## config.mk

```make
export PLATFORM = asap7
export DESIGN_NAME = div_issue_ctrl
export DESIGN_NICKNAME = d
export VERILOG_FILES = /design/src/rtl/div_issue_ctrl_pkg.sv /design/src/rtl/div_issue_ctrl.sv
export SDC_FILE = /design/constraint.sdc
export NUM_CORES = 1
export LEC_CHECK = 0
export BUFFER_PORTS_ARGS = -buffer_cell BUFx2_ASAP7_75t_R
export CAP_MARGIN = 5
export CORE_MARGIN = 3
export CORE_UTILIZATION = 45
export CORNER = BC
export DETAILED_ROUTE_END_ITERATION = 12
export GPL_TIMING_DRIVEN = 0
export PLACE_DENSITY = 0.79
export SYNTH_ARGS = -nofsm -noshare
export SYNTH_HDL_FRONTEND = slang
export SYNTH_SLANG_ARGS = --single-unit
```

## constraint.sdc

```tcl
# times in ps, capacitances in fF
create_clock -name clk -period 1280 [get_ports clk]
set_input_delay 64 -clock clk [delete_from_list [all_inputs] [get_ports clk]]
set_output_delay 64 -clock clk [all_outputs]
set_load 2 [all_outputs]
```

## src/rtl/div_issue_ctrl_pkg.sv

```systemverilog
// Shared definitions for the divider issue controller: divider op codes and controller states.
package div_issue_ctrl_pkg;

    // Bit 2 selects 64-bit vs W op, bit 1 selects remainder, bit 0 selects unsigned.
    localparam logic [2:0] DIV_OP_DIVW  = 3'b000;
    localparam logic [2:0] DIV_OP_DIVUW = 3'b001;
    localparam logic [2:0] DIV_OP_REMW  = 3'b010;
    localparam logic [2:0] DIV_OP_REMUW = 3'b011;
    localparam logic [2:0] DIV_OP_DIV   = 3'b100;
    localparam logic [2:0] DIV_OP_DIVU  = 3'b101;
    localparam logic [2:0] DIV_OP_REM   = 3'b110;
    localparam logic [2:0] DIV_OP_REMU  = 3'b111;

    typedef enum logic [2:0] {
        IDLE,
        ISSUE,
        WAIT,
        RESP,
        DRAIN
    } div_ctrl_state_t;

endpackage

```

## src/rtl/div_issue_ctrl.sv

```systemverilog
// EX-stage initiator for the multi-cycle divider: issues one div/rem op, stalls EX while it is in
// flight, returns the tagged result to writeback, and drains the divider when the op is flushed.
module div_issue_ctrl
    import div_issue_ctrl_pkg::*;
#(
    parameter int XLEN     = 64,
    parameter int TAG_W    = 5,
    parameter int WDOG_MAX = 96
) (
    input  logic             clk,
    input  logic             reset,
    input  logic             ex_valid,
    input  logic             ex_is_div,
    input  logic [2:0]       ex_div_type,
    input  logic [XLEN-1:0]  ex_rs1,
    input  logic [XLEN-1:0]  ex_rs2,
    input  logic [TAG_W-1:0] ex_rd,
    input  logic             flush,
    output logic             ex_stall,
    output logic             wb_valid,
    input  logic             wb_ready,
    output logic [TAG_W-1:0] wb_rd,
    output logic [XLEN-1:0]  wb_data,
    output logic             div_start,
    output logic [XLEN-1:0]  div_dividend,
    output logic [XLEN-1:0]  div_divisor,
    output logic [2:0]       div_type,
    input  logic [XLEN-1:0]  div_result,
    input  logic             div_done,
    input  logic             div_busy,
    input  logic             div_by_zero,
    output logic             div_timeout
);

    localparam int WDOG_W = $clog2(WDOG_MAX + 1);

    div_ctrl_state_t  state_q;
    logic             done_seen_q;
    logic [WDOG_W-1:0] wdog_q;
    logic [WDOG_W-1:0] wdog_d;
    logic [TAG_W-1:0] rd_q;
    logic [XLEN-1:0]  dividend_q;
    logic [XLEN-1:0]  divisor_q;
    logic [2:0]       type_q;
    logic             wb_valid_q;
    logic [TAG_W-1:0] wb_rd_q;
    logic [XLEN-1:0]  wb_data_q;
    logic             timeout_q;

    logic div_req;
    logic done_fire;
    logic wdog_expired;
    logic unused_by_zero;

    // The divider already returns the architected value on divide-by-zero.
    assign unused_by_zero = div_by_zero;

    assign div_req      = ex_valid & ex_is_div;
    assign done_fire    = div_done & ~done_seen_q;
    assign wdog_d       = wdog_q + 1'b1;
    assign wdog_expired = (wdog_q >= WDOG_W'(WDOG_MAX - 1));

    // Start is issued combinationally so the pulse lands in the ISSUE cycle that sees the divider free.
    assign div_start = (state_q == ISSUE) & ~div_busy & ~div_done & ~flush;

    assign wb_valid     = wb_valid_q;
    assign wb_rd        = wb_rd_q;
    assign wb_data      = wb_data_q;
    assign div_dividend = dividend_q;
    assign div_divisor  = divisor_q;
    assign div_type     = type_q;
    assign div_timeout  = timeout_q;

    always_comb begin
        // NOTE: default assigned first so every path drives ex_stall and no latch is inferred.
        ex_stall = 1'b0;
        if (!reset) begin
            case (state_q)
                IDLE:        ex_stall = div_req & ~flush;
                ISSUE, WAIT: ex_stall = 1'b1;
                RESP:        ex_stall = ~wb_ready;
                DRAIN:       ex_stall = div_req;
                default:     ex_stall = 1'b0;
            endcase
        end
    end

    always_ff @(posedge clk or posedge reset) begin
        if (reset) begin
            state_q     <= IDLE;
            done_seen_q <= 1'b0;
            wdog_q      <= '0;
            rd_q        <= '0;
            dividend_q  <= '0;
            divisor_q   <= '0;
            type_q      <= '0;
            wb_valid_q  <= 1'b0;
            wb_rd_q     <= '0;
            wb_data_q   <= '0;
            timeout_q   <= 1'b0;
        end else begin
            // NOTE: non-blocking assignments so every register samples pre-edge values.
            done_seen_q <= div_done;
            case (state_q)
                IDLE: begin
                    if (div_req && !flush) begin
                        dividend_q <= ex_rs1;
                        divisor_q  <= ex_rs2;
                        type_q     <= ex_div_type;
                        rd_q       <= ex_rd;
                        state_q    <= ISSUE;
                    end
                end
                ISSUE: begin
                    if (flush) begin
                        state_q <= IDLE;
                    end else if (!div_busy && !div_done) begin
                        wdog_q  <= '0;
                        state_q <= WAIT;
                    end
                end
                WAIT: begin
                    if (flush) begin
                        // A done arriving with the flush retires the op; otherwise drain it.
                        state_q <= done_fire ? IDLE : DRAIN;
                        wdog_q  <= done_fire ? '0 : wdog_d;
                    end else if (done_fire) begin
                        wb_data_q  <= div_result;
                        wb_rd_q    <= rd_q;
                        wb_valid_q <= 1'b1;
                        wdog_q     <= '0;
                        state_q    <= RESP;
                    end else if (wdog_expired) begin
                        timeout_q <= 1'b1;
                        wdog_q    <= '0;
                        state_q   <= IDLE;
                    end else begin
                        wdog_q <= wdog_d;
                    end
                end
                RESP: begin
                    if (flush || wb_ready) begin
                        wb_valid_q <= 1'b0;
                        state_q    <= IDLE;
                    end
                end
                DRAIN: begin
                    if (done_fire) begin
                        wdog_q  <= '0;
                        state_q <= IDLE;
                    end else if (wdog_expired) begin
                        timeout_q <= 1'b1;
                        wdog_q    <= '0;
                        state_q   <= IDLE;
                    end else begin
                        wdog_q <= wdog_d;
                    end
                end
                default: state_q <= IDLE;
            endcase
        end
    end

endmodule

```

==> out/qor.txt, run 1 <==
Clock share of power -> 0.183
Ports -> 413
Layout area overhead -> 38.8%
CP Max Fanout -> 10
Startpoint Class -> flip-flop
Largest net degree at the start of global routing -> 62
Sw Ratio -> 0.331
RSZ-0062 raised after global routing -> no
DR vias -> 11,400
Register area share after synthesis -> 0.576
Inserted Clock Buffers -> 26
Final Setup Violations -> 0
Synth cell types -> 30
Hpwl dp -> 3.68 mm
Pre-CTS setup slack -> 1052 ps
Root buf cell -> BUFx4
Crit path top cell by count -> BUFx2
Clk_skew -> 4.64 ps
Final #Nets -> 1,890
Synth area leaders -> DFFASRHQNx1 (58%), OA21x2 (15%), NAND2x1 (8.5%)
Crit path max-delay cell type -> DFFASRHQNx1
Min-delay src -> div_result[30]
Crit Path Category -> reg -> out
Hold Fails Final Rpt -> 0
Status -> finished, final reports clean
Hold Slack -> 4.69 ps
M3 wire length -> 1.81 mm
Max VDD drop -> 1.36 mV
Post-synthesis simple-gate area fraction -> 0.111
Xor and xnor area share after synthesis -> 0.00112
Clock Path Buffers -> 3
Gpl congestion -> 0.591
Resized Gates After CTS -> 0
M4 Wirelength -> 903 µm
Initial core utilization -> 0.459
Pins Over Slew Limit -> 0
Die ar. -> 569 µm²
Flops & latches, synth -> 218
Share of cells above drive strength 1 -> 0.471
Hold WC Path Type -> in -> reg
Die width -> 23.9 µm
Psw -> 0.442 mW
Core ar. -> 313 µm²
Comb pwr share -> 0.440
Finished Core Util -> 0.637
Slew at the pin with the worst max-slew slack -> 130 ps
Final ANT Viol Nets -> 0
Adder-cell share of the synthesized area -> 0
Cell Pwr Density -> 6710 mW/mm²
CP endpoint kind -> output pin
H-tree level count -> 1
Number of global-route vias before repair -> 10,400
Setup TNS -> 0 ps
Placed cell areas -> 188 µm²
Top cell type by total area after synthesis -> DFFASRHQNx1
Crit path cell chain -> BUFx2 > OR3x1 > OA211x2 > BUFx2
CP peak stage delay -> 48 ps
Minimum clock period -> 280 ps
Final instance area -> 199 µm²
Clock slew at reported path FFs -> 13 ps
Die Y -> 23.9 µm
Placed insts -> 1,734
Worst EP arrival -> 216 ps
DR DRC count -> 0
Vias per inst -> 6.22
Worst Setup SP -> state_q[0]
Gr ovfl total -> 0
Tot Pwr -> 1.34 mW
Synthesized area -> 143 µm²
Number of port buffers -> 410
WL M2 -> 1.30 mm
Final Cycle Share -> 0.219
Overall Global Routing Usage -> 0.0915
CTS Sinks -> 218
Clock latency on the worst-skew pair -> 72 ps
Post-Syn Instances -> 973
Row cnt -> 65
Worst EP required -> 1216 ps
Async set-reset flop share out of synthesis -> 1.00
Synthesis warning total -> 1
Pre-antenna DRT Iters -> 4
Int Power -> 0.894 mW
First-pass GRT wire length -> 6.41 mm
Routed WL per cell -> 2.50 µm
Top_reg_cell synth -> DFFASRHQNx1
Initial DRC Count -> 245
Leakage power -> 101 nW
Fmax -> 3570 MHz
N_diodes -> 0
Detailed-route wire length -> 4.57 mm
Avg Inst Size Synth -> 0.147 µm²
Max-slew headroom -> 0.594
Share of the synthesized area in the top cell type -> 0.576
Max-cap check violation count -> 0
Main combinational cell family by area after synthesis -> compound AO/OA/AOI/OAI gates
Sequential group share of total power -> 0.377
RR Startpoint -> state_q[2]
Compound-Gate Fraction of Synth Area -> 0.210
CTS tree -> done
Fin cells -> 1,830
Final worst slack -> 1000 ps
-- registers in the layout, summed over array words and instances (netlist names), 3 cells and up --
signal and cells:
div_dividend 64, div_divisor 64, wb_data 64, wdog_q 7, rd_q 5, wb_rd 5
div_type 3, state_q 3
-- critical path, delay by kind of cell (launching register included) --
family	cells	cell delay [ps]
simple gates	1	23
compound gates	1	26
buf+inv	2	45
flops	1	48
-- cell usage in the layout (no fill, tap or decap) --
cell / netlist / final
INVx4: 0 / 2
OA211x2: 8 / 8
OR4x2: 1 / 1
BUFx4f: 9 / 9
AO32x1: 1 / 1
BUFx3: 18 / 18
OA21x2: 205 / 205
OR3x1: 2 / 2
TIEHIx1: 1 / 218
AND4x2: 2 / 2
INVx3: 0 / 1
AND4x1: 1 / 1
AND2x2: 7 / 7
NOR2x1: 10 / 10
BUFx12: 0 / 6
BUFx16f: 0 / 4
AO22x1: 1 / 1
DFFASRHQNx1: 218 / 218
BUFx2: 29 / 493
NAND2x1: 140 / 140
AOI21x1: 8 / 8
BUFx6f: 2 / 2
BUFx4: 0 / 3
XOR2x2: 1 / 1
OR2x2: 1 / 1
AO221x2: 5 / 5
OAI21x1: 1 / 1
NAND2x2: 1 / 1
NOR3x1: 1 / 1
OR4x1: 1 / 1
AND3x1: 11 / 11
AO21x1: 70 / 70
BUFx8: 0 / 31
AO21x2: 1 / 1
OR5x1: 1 / 1
INVx1: 216 / 215
-- per-layer routing --
| metal | up-vias | track usage |
|---|---|---|
| M1 | 4207 | - |
| M2 | 5947 | 0.162 |
| M3 | 929 | 0.154 |
| M4 | 271 | 0.0810 |
| M5 | 10 | 0.0638 |
| M6 | 10 | 0 |
| M7 | - | 0 |
-- synthesized netlist by cell type, types with 2 or more instances --
| library cell | number |
|---|---|
| AND2x2 | 7 |
| AND3x1 | 11 |
| AND4x2 | 2 |
| AO21x1 | 70 |
| AO221x2 | 5 |
| AOI21x1 | 8 |
| BUFx2 | 29 |
| BUFx3 | 18 |
| BUFx4f | 9 |
| BUFx6f | 2 |
| DFFASRHQNx1 | 218 |
| INVx1 | 216 |
| NAND2x1 | 140 |
| NOR2x1 | 10 |
| OA211x2 | 8 |
| OA21x2 | 205 |
| OR3x1 | 2 |
-- final timing paths --
path,to,slack [ps],depth (start not counted)
setup / recovery,ex_stall,1000,4
hold / removal,wb_data[30],5,2
setup reg to reg,div_dividend[18],1069,7
hold reg to reg,wb_rd[2],40,1
max in group asynchronous,div_divisor[16],1153,4
min in group asynchronous,done_seen_q,14,2
-- area by class of cell --
cell class	instances	area, µm²
Tie cell	218	9.54
Buffer	58	5.03
Clock inverter	2	0.175
Timing Repair Buffer	463	34.7
Fill cell	1603	114
Multi-Input combinational cell	480	46.3
Inverter	216	9.48
Sequential cell	218	82.6
Tap cell	130	3.79
Clock buffer	45	7.49
-- power by group through the flow --
| stage | Clock, mW | Combinational, mW | Sequential (mW) |
|---|---|---|---|
| floorplan | 0 | 0.394 | 0.505 |
| global placement | 0 | 0.581 | 0.515 |
| detailed placement | 0 | 0.589 | 0.508 |
| CTS | 0.247 | 0.591 | 0.504 |
| global route | 0.256 | 0.619 | 0.510 |
| finish | 0.245 | 0.587 | 0.504 |
-- cells by family (layout without fill, tap and decap cells) --
group | Yosys count | after routing
other cells | 1 | 218
xor+xnor | 1 | 1
flops | 218 | 218
compound gates | 300 | 300
simple gates | 179 | 179
buf+inv | 274 | 784
-- repair_timing --
action | 4_1_cts | 5_1_grt
setup buffers | 0 | 0
hold endpoints to repair | 1 | 48
hold buffers | 1 | 48
Power figures use the tool's default switching activity.
==> run 2, diff against run 1 <==
--- a/config.mk
+++ b/config.mk
@@ -12,7 +12,7 @@
 export CORNER = BC
 export DETAILED_ROUTE_END_ITERATION = 12
 export GPL_TIMING_DRIVEN = 0
-export PLACE_DENSITY = 0.79
+export PLACE_DENSITY = 0.82
 export SYNTH_ARGS = -nofsm -noshare
 export SYNTH_HDL_FRONTEND = slang
 export SYNTH_SLANG_ARGS = --single-unit
==> constraint.sdc (replaced) <==
# times in ps, capacitances in fF
create_clock -name clk -period 235 [get_ports clk]
set_input_delay 11.75 -clock clk [delete_from_list [all_inputs] [get_ports clk]]
set_output_delay 11.75 -clock clk [all_outputs]
set_load 2 [all_outputs]
==> run 2 against run 1 <==
Critical endpoint is now div_divisor[8]; cell area grew 26%; non-clock buffer count rose by 732; the run now ends with hold timing unresolved; wire length up 55%; first-iteration DRC count is 62% higher.
==> out/qor.txt, run 2 (synthesis results as in run 1) <==
Status -> finished, violations left
Failing checks -> hold timing
Die ar. -> 569 µm²
Hold Slack -> -11.1 ps
Crit Path Category -> reg -> reg
Hold WC Path Type -> in -> reg
Final ANT Viol Nets -> 0
Overall Global Routing Usage -> 0.110
Final Setup Violations -> 0
R2R depth -> 8
M3 wire length -> 3.43 mm
Final #Nets -> 2,621
Finished Core Util -> 0.803
CP Max Fanout -> 10
Sequential group share of total power -> 0.335
Pre-antenna DRT Iters -> 4
Final Cycle Share -> 0.989
Placed cell areas -> 187 µm²
Largest net degree at the start of global routing -> 88
Clock share of power -> 0.151
Row cnt -> 65
Core ar. -> 313 µm²
Routed WL per cell -> 2.77 µm
Reg-to-reg endpoint -> div_divisor[8]
Vias per inst -> 6.58
Number of global-route vias before repair -> 12,900
M4 Wirelength -> 1.24 mm
WHS Endpoint -> div_divisor[42]
First-pass GRT wire length -> 7.75 mm
Fin cells -> 2,556
Initial core utilization -> 0.459
Inserted Clock Buffers -> 25
Worst EP arrival -> 289 ps
Clock latency on the worst-skew pair -> 73 ps
Layout area overhead -> 75.1%
CTS tree -> done
Hold path depth -> 5
Ports -> 413
Placed insts -> 1,732
Worst EP required -> 291 ps
Int Power -> 5.45 mW
H-tree level count -> 1
Tot Pwr -> 8.43 mW
CTS Sinks -> 218
Hpwl dp -> 3.68 mm
DR vias -> 16,800
R2R setup slack -> 3 ps
Minimum clock period -> 232 ps
Sw Ratio -> 0.353
Clk_skew -> 5.70 ps
N_diodes -> 0
Final instance area -> 251 µm²
Initial DRC Count -> 398
Post-CTS Setup Repair Bufs -> 0
Max VDD drop -> 9.05 mV
Pins Over Slew Limit -> 0
Commonest non-fill, non-tap cell in the layout -> BUFx2
Share of cells above drive strength 1 -> 0.629
Number of port buffers -> 410
CP endpoint kind -> flip-flop
Clock Path Buffers -> 3
Root buf cell -> BUFx4
Die width -> 23.9 µm
Die Y -> 23.9 µm
Fmax -> 4300 MHz
Psw -> 2.98 mW
Clock slew at reported path FFs -> 16 ps
Hold Fails Final Rpt -> 113
Detailed-route wire length -> 7.08 mm
Leakage power -> 133 nW
RR Startpoint -> state_q[2]
Comb pwr share -> 0.515
WL M2 -> 1.72 mm
Commonest cells after routing, fill and taps aside -> BUFx2 (1,223), DFFASRHQNx1 (218), TIEHIx1 (218)
DR DRC count -> 0
Startpoint Class -> flip-flop
Gr ovfl total -> 0
Max-cap check violation count -> 0
Cell Pwr Density -> 33,600 mW/mm²
Gpl congestion -> 0.593
Slew at the pin with the worst max-slew slack -> 210 ps
Min-delay src -> ex_rs2[42]
Max-slew headroom -> 0.344
[run 2: changes by cell type in the layout (fill, tap and decap cells not counted), moves of 2 or more]
cell,delta
BUFx2,+730
BUFx12,-2
BUFx16f,-2
INVx4,-2
[run 2: final cells by class]
type	count	area, µm²
Inverter	216	9.51
Buffer	58	5.09
Tie cell	218	9.54
Clock inverter	1	0.0729
Clock buffer	40	6.71
Timing Repair Buffer	1195	87.6
Tap cell	130	3.79
Fill cell	1046	61.5
Sequential cell	218	82.6
Multi-Input combinational cell	480	46.3
[run 2: critical path: stages, from the launching register on]
cell,delay (ps)
DFFASRHQNx1,40
BUFx3,20
INVx1,15
OR4x1,33
BUFx3,25
BUFx3,29
NAND2x1,14
OA21x2,18
BUFx2,14
[run 2: worst max-delay path by stage]
stage,from,end
6_report,state_q[2],div_divisor[8]
5_1_grt,state_q[2],div_divisor[8]
4_1_cts,state_q[0],ex_stall
3_5_place_dp,state_q[2],div_dividend[15]
3_3_place_gp,reset,div_divisor[27]
2_1_floorplan,reset,div_dividend[0]
[run 2: per-layer routing]
metal  GRT usage  share of wire  vias to the layer above
M6             0              0                        0
M3         0.219           0.48                     2098
M5        0.0560          0.096                        0
M7             0              0                        -
M4        0.0739           0.18                      408
M2         0.195           0.24                     8660
M1             -              -                     5664
[run 2: power by group through the flow]
| stage | Sequential (mW) | Clock [mW] | Combinational, mW |
|---|---|---|---|
| final | 2.82 | 1.27 | 4.34 |
| after global routing | 2.84 | 1.30 | 4.48 |
| after CTS | 2.74 | 1.24 | 3.69 |
| after detailed placement | 2.77 | 0 | 3.21 |
| after global placement | 2.78 | 0 | 3.16 |
| after floorplan | 2.73 | 0 | 2.14 |
[run 2: per-stage QoR]
step                setup slack, ps  setup TNS [ps]
detailed placement             25.1               0
global route                 -0.697           -1.38
floorplan                      21.1               0
global placement              -60.0          -10472
CTS                            3.72               0
finish                         2.61               0
[run 2: timing repair]
item / 4_1_cts / 5_1_grt
hold buffers: 356 / 427
endpoints found under the setup margin: 0 / 7
gates resized for setup: 0 / 3
hold endpoints to repair: 350 / 252
==> run 3, diff against run 2 <==
--- a/config.mk
+++ b/config.mk
@@ -6,13 +6,14 @@
 export NUM_CORES = 1
 export LEC_CHECK = 0
 export BUFFER_PORTS_ARGS = -buffer_cell BUFx2_ASAP7_75t_R
-export CAP_MARGIN = 5
+export CAP_MARGIN = 15
 export CORE_MARGIN = 3
 export CORE_UTILIZATION = 45
 export CORNER = BC
+export CTS_BUF_LIST = BUFx16f_ASAP7_75t_R
 export DETAILED_ROUTE_END_ITERATION = 12
 export GPL_TIMING_DRIVEN = 0
-export PLACE_DENSITY = 0.82
+export PLACE_DENSITY_LB_ADDON = 0.2
 export SYNTH_ARGS = -nofsm -noshare
 export SYNTH_HDL_FRONTEND = slang
 export SYNTH_SLANG_ARGS = --single-unit
==> run 3 against run 2 <==
The run now ends clean; critical path depth unchanged; first-iteration DRC count is 2.3% lower; cell area is 5.9% lower; via count fell by 15%; critical path type unchanged; register-to-register slack better by 10 ps; combinational power is 5.8% lower; non-clock buffer count shrank 171; clock power decreased by 21%; worst setup slack gained 10 ps; hold slack gained 17 ps; power down 6.9%; sequential cell count stayed put.
==> out/qor.txt, run 3 (synthesis results as in run 1) <==
Cell Pwr Density -> 33,200 mW/mm²
Gr ovfl total -> 0
Clock slew at reported path FFs -> 17 ps
Pre-antenna DRT Iters -> 4
Layout area overhead -> 64.8%
Commonest cells after routing, fill and taps aside -> BUFx2 (1,051), DFFASRHQNx1 (218), TIEHIx1 (218)
Worst EP arrival -> 261 ps
Share of cells above drive strength 1 -> 0.597
Clock Path Buffers -> 3
Hold Fails Final Rpt -> 0
Pre-CTS setup slack -> 31.9 ps
Layout fillers -> 1,320
Number of global-route vias before repair -> 12,200
WHS Endpoint -> div_dividend[48]
Min-delay src -> ex_rs1[48]
Resized Gates After CTS -> 0
Initial core utilization -> 0.459
R2R depth -> 8
Gpl congestion -> 0.585
RR Startpoint -> state_q[2]
CP endpoint kind -> flip-flop
Startpoint Class -> flip-flop
Root buf cell -> BUFx16f
First-pass GRT wire length -> 7.11 mm
Ports -> 413
H-tree level count -> 1
Worst EP required -> 274 ps
Hpwl dp -> 3.63 mm
Clock latency on the worst-skew pair -> 54 ps
Die ar. -> 569 µm²
Minimum clock period -> 222 ps
Max-cap check violation count -> 0
Pins Over Slew Limit -> 0
Crit Path Category -> reg -> reg
CP Max Fanout -> 10
Largest net degree at the start of global routing -> 90
Die Y -> 23.9 µm
DR DRC count -> 0
Number of port buffers -> 410
R2R setup slack -> 13 ps
Final #Nets -> 2,438
Overall Global Routing Usage -> 0.101
Max VDD drop -> 11.0 mV
Row cnt -> 65
CTS Sinks -> 218
DR vias -> 14,300
Final Setup Violations -> 0
Routed WL per cell -> 2.27 µm
Initial DRC Count -> 389
Inserted Clock Buffers -> 13
Commonest non-fill, non-tap cell in the layout -> BUFx2
Status -> finished, final reports clean
Leakage power -> 124 nW
Slew at the pin with the worst max-slew slack -> 157 ps
Post-CTS Setup Repair Bufs -> 0
Vias per inst -> 6.04
Hold_buf cts -> 353
N_diodes -> 0
CTS tree -> done
RSZ-0062 raised after global routing -> no
Max-slew headroom -> 0.510
Clk_skew -> 4.67 ps
Fmax -> 4500 MHz
Finished Core Util -> 0.756
Hold path depth -> 5
Core ar. -> 313 µm²
Detailed-route wire length -> 5.36 mm
Reg-to-reg endpoint -> div_dividend[5]
Final Cycle Share -> 0.945
Hold WC Path Type -> in -> reg
Final ANT Viol Nets -> 0
Final worst slack -> 13.0 ps
Die width -> 23.9 µm
[run 3: cell count changes in the layout (fill, tap and decap cells not counted), sizes merged]
cell	previous run	this run
INV	217	221
BUF	1293	1095
[run 3: worst max-delay path by stage]
stage,from,end,slack [ps]
detailed placement,state_q[1],wb_data[0],32
finish,state_q[2],div_dividend[5],13
floorplan,reset,div_dividend[0],21
global placement,reset,div_divisor[25],-59
CTS,state_q[1],wb_data[0],17
global route,state_q[2],div_dividend[5],8
[run 3: routing by layer]
metal,wire [µm],up-vias,share of wire,GRT usage
M7,0,-,0,0
M6,0,4,0,0
M5,399,4,0.074,0.0536
M4,1010,242,0.19,0.0737
M3,2450,1308,0.46,0.183
M2,1500,7432,0.28,0.190
M1,-,5287,-,-
[run 3: report_power, final]
part	internal (mW)	leakage (nW)	switching (mW)	total (mW)
registers	2.33	25.8	0.425	2.76
logic	2.33	93.8	1.77	4.09
clock network	0.517	4.47	0.486	1.00
[run 3: layout make-up]
cell class	instances	area (µm²)	area share
Tap cell	130	3.79	0.0160
Multi-Input combinational cell	480	46.3	0.196
Timing Repair Buffer	1024	75.1	0.318
Clock buffer	13	4.17	0.0176
Tie cell	218	9.54	0.0403
Clock inverter	5	0.350	0.00148
Buffer	58	5.03	0.0213
Inverter	216	9.51	0.0402
Sequential cell	218	82.6	0.350
[run 3: stage by stage]
step | setup TNS [ps] | std cells | instance area [µm²] | hold WS, ps | power (mW)
floorplan | 0 | 1190 | 153 | 1.78 | 4.88
global placement | -10523 | 1730 | 187 | 17.3 | 5.96
detailed placement | 0 | 1732 | 187 | 17.1 | 5.97
CTS | 0 | 2103 | 218 | -29.3 | 7.44
global route | 0 | 2362 | 236 | 1.46 | 8.10
finish | 0 | 2362 | 236 | 5.48 | 7.85
[run 3: worst max-delay path, cell delays in order, from the launching register on]
cell,delay [ps]
DFFASRHQNx1,39
BUFx3,19
INVx1,16
OR4x1,29
BUFx2,27
BUFx3,30
NAND2x1,14
OA21x2,17
BUFx2,12
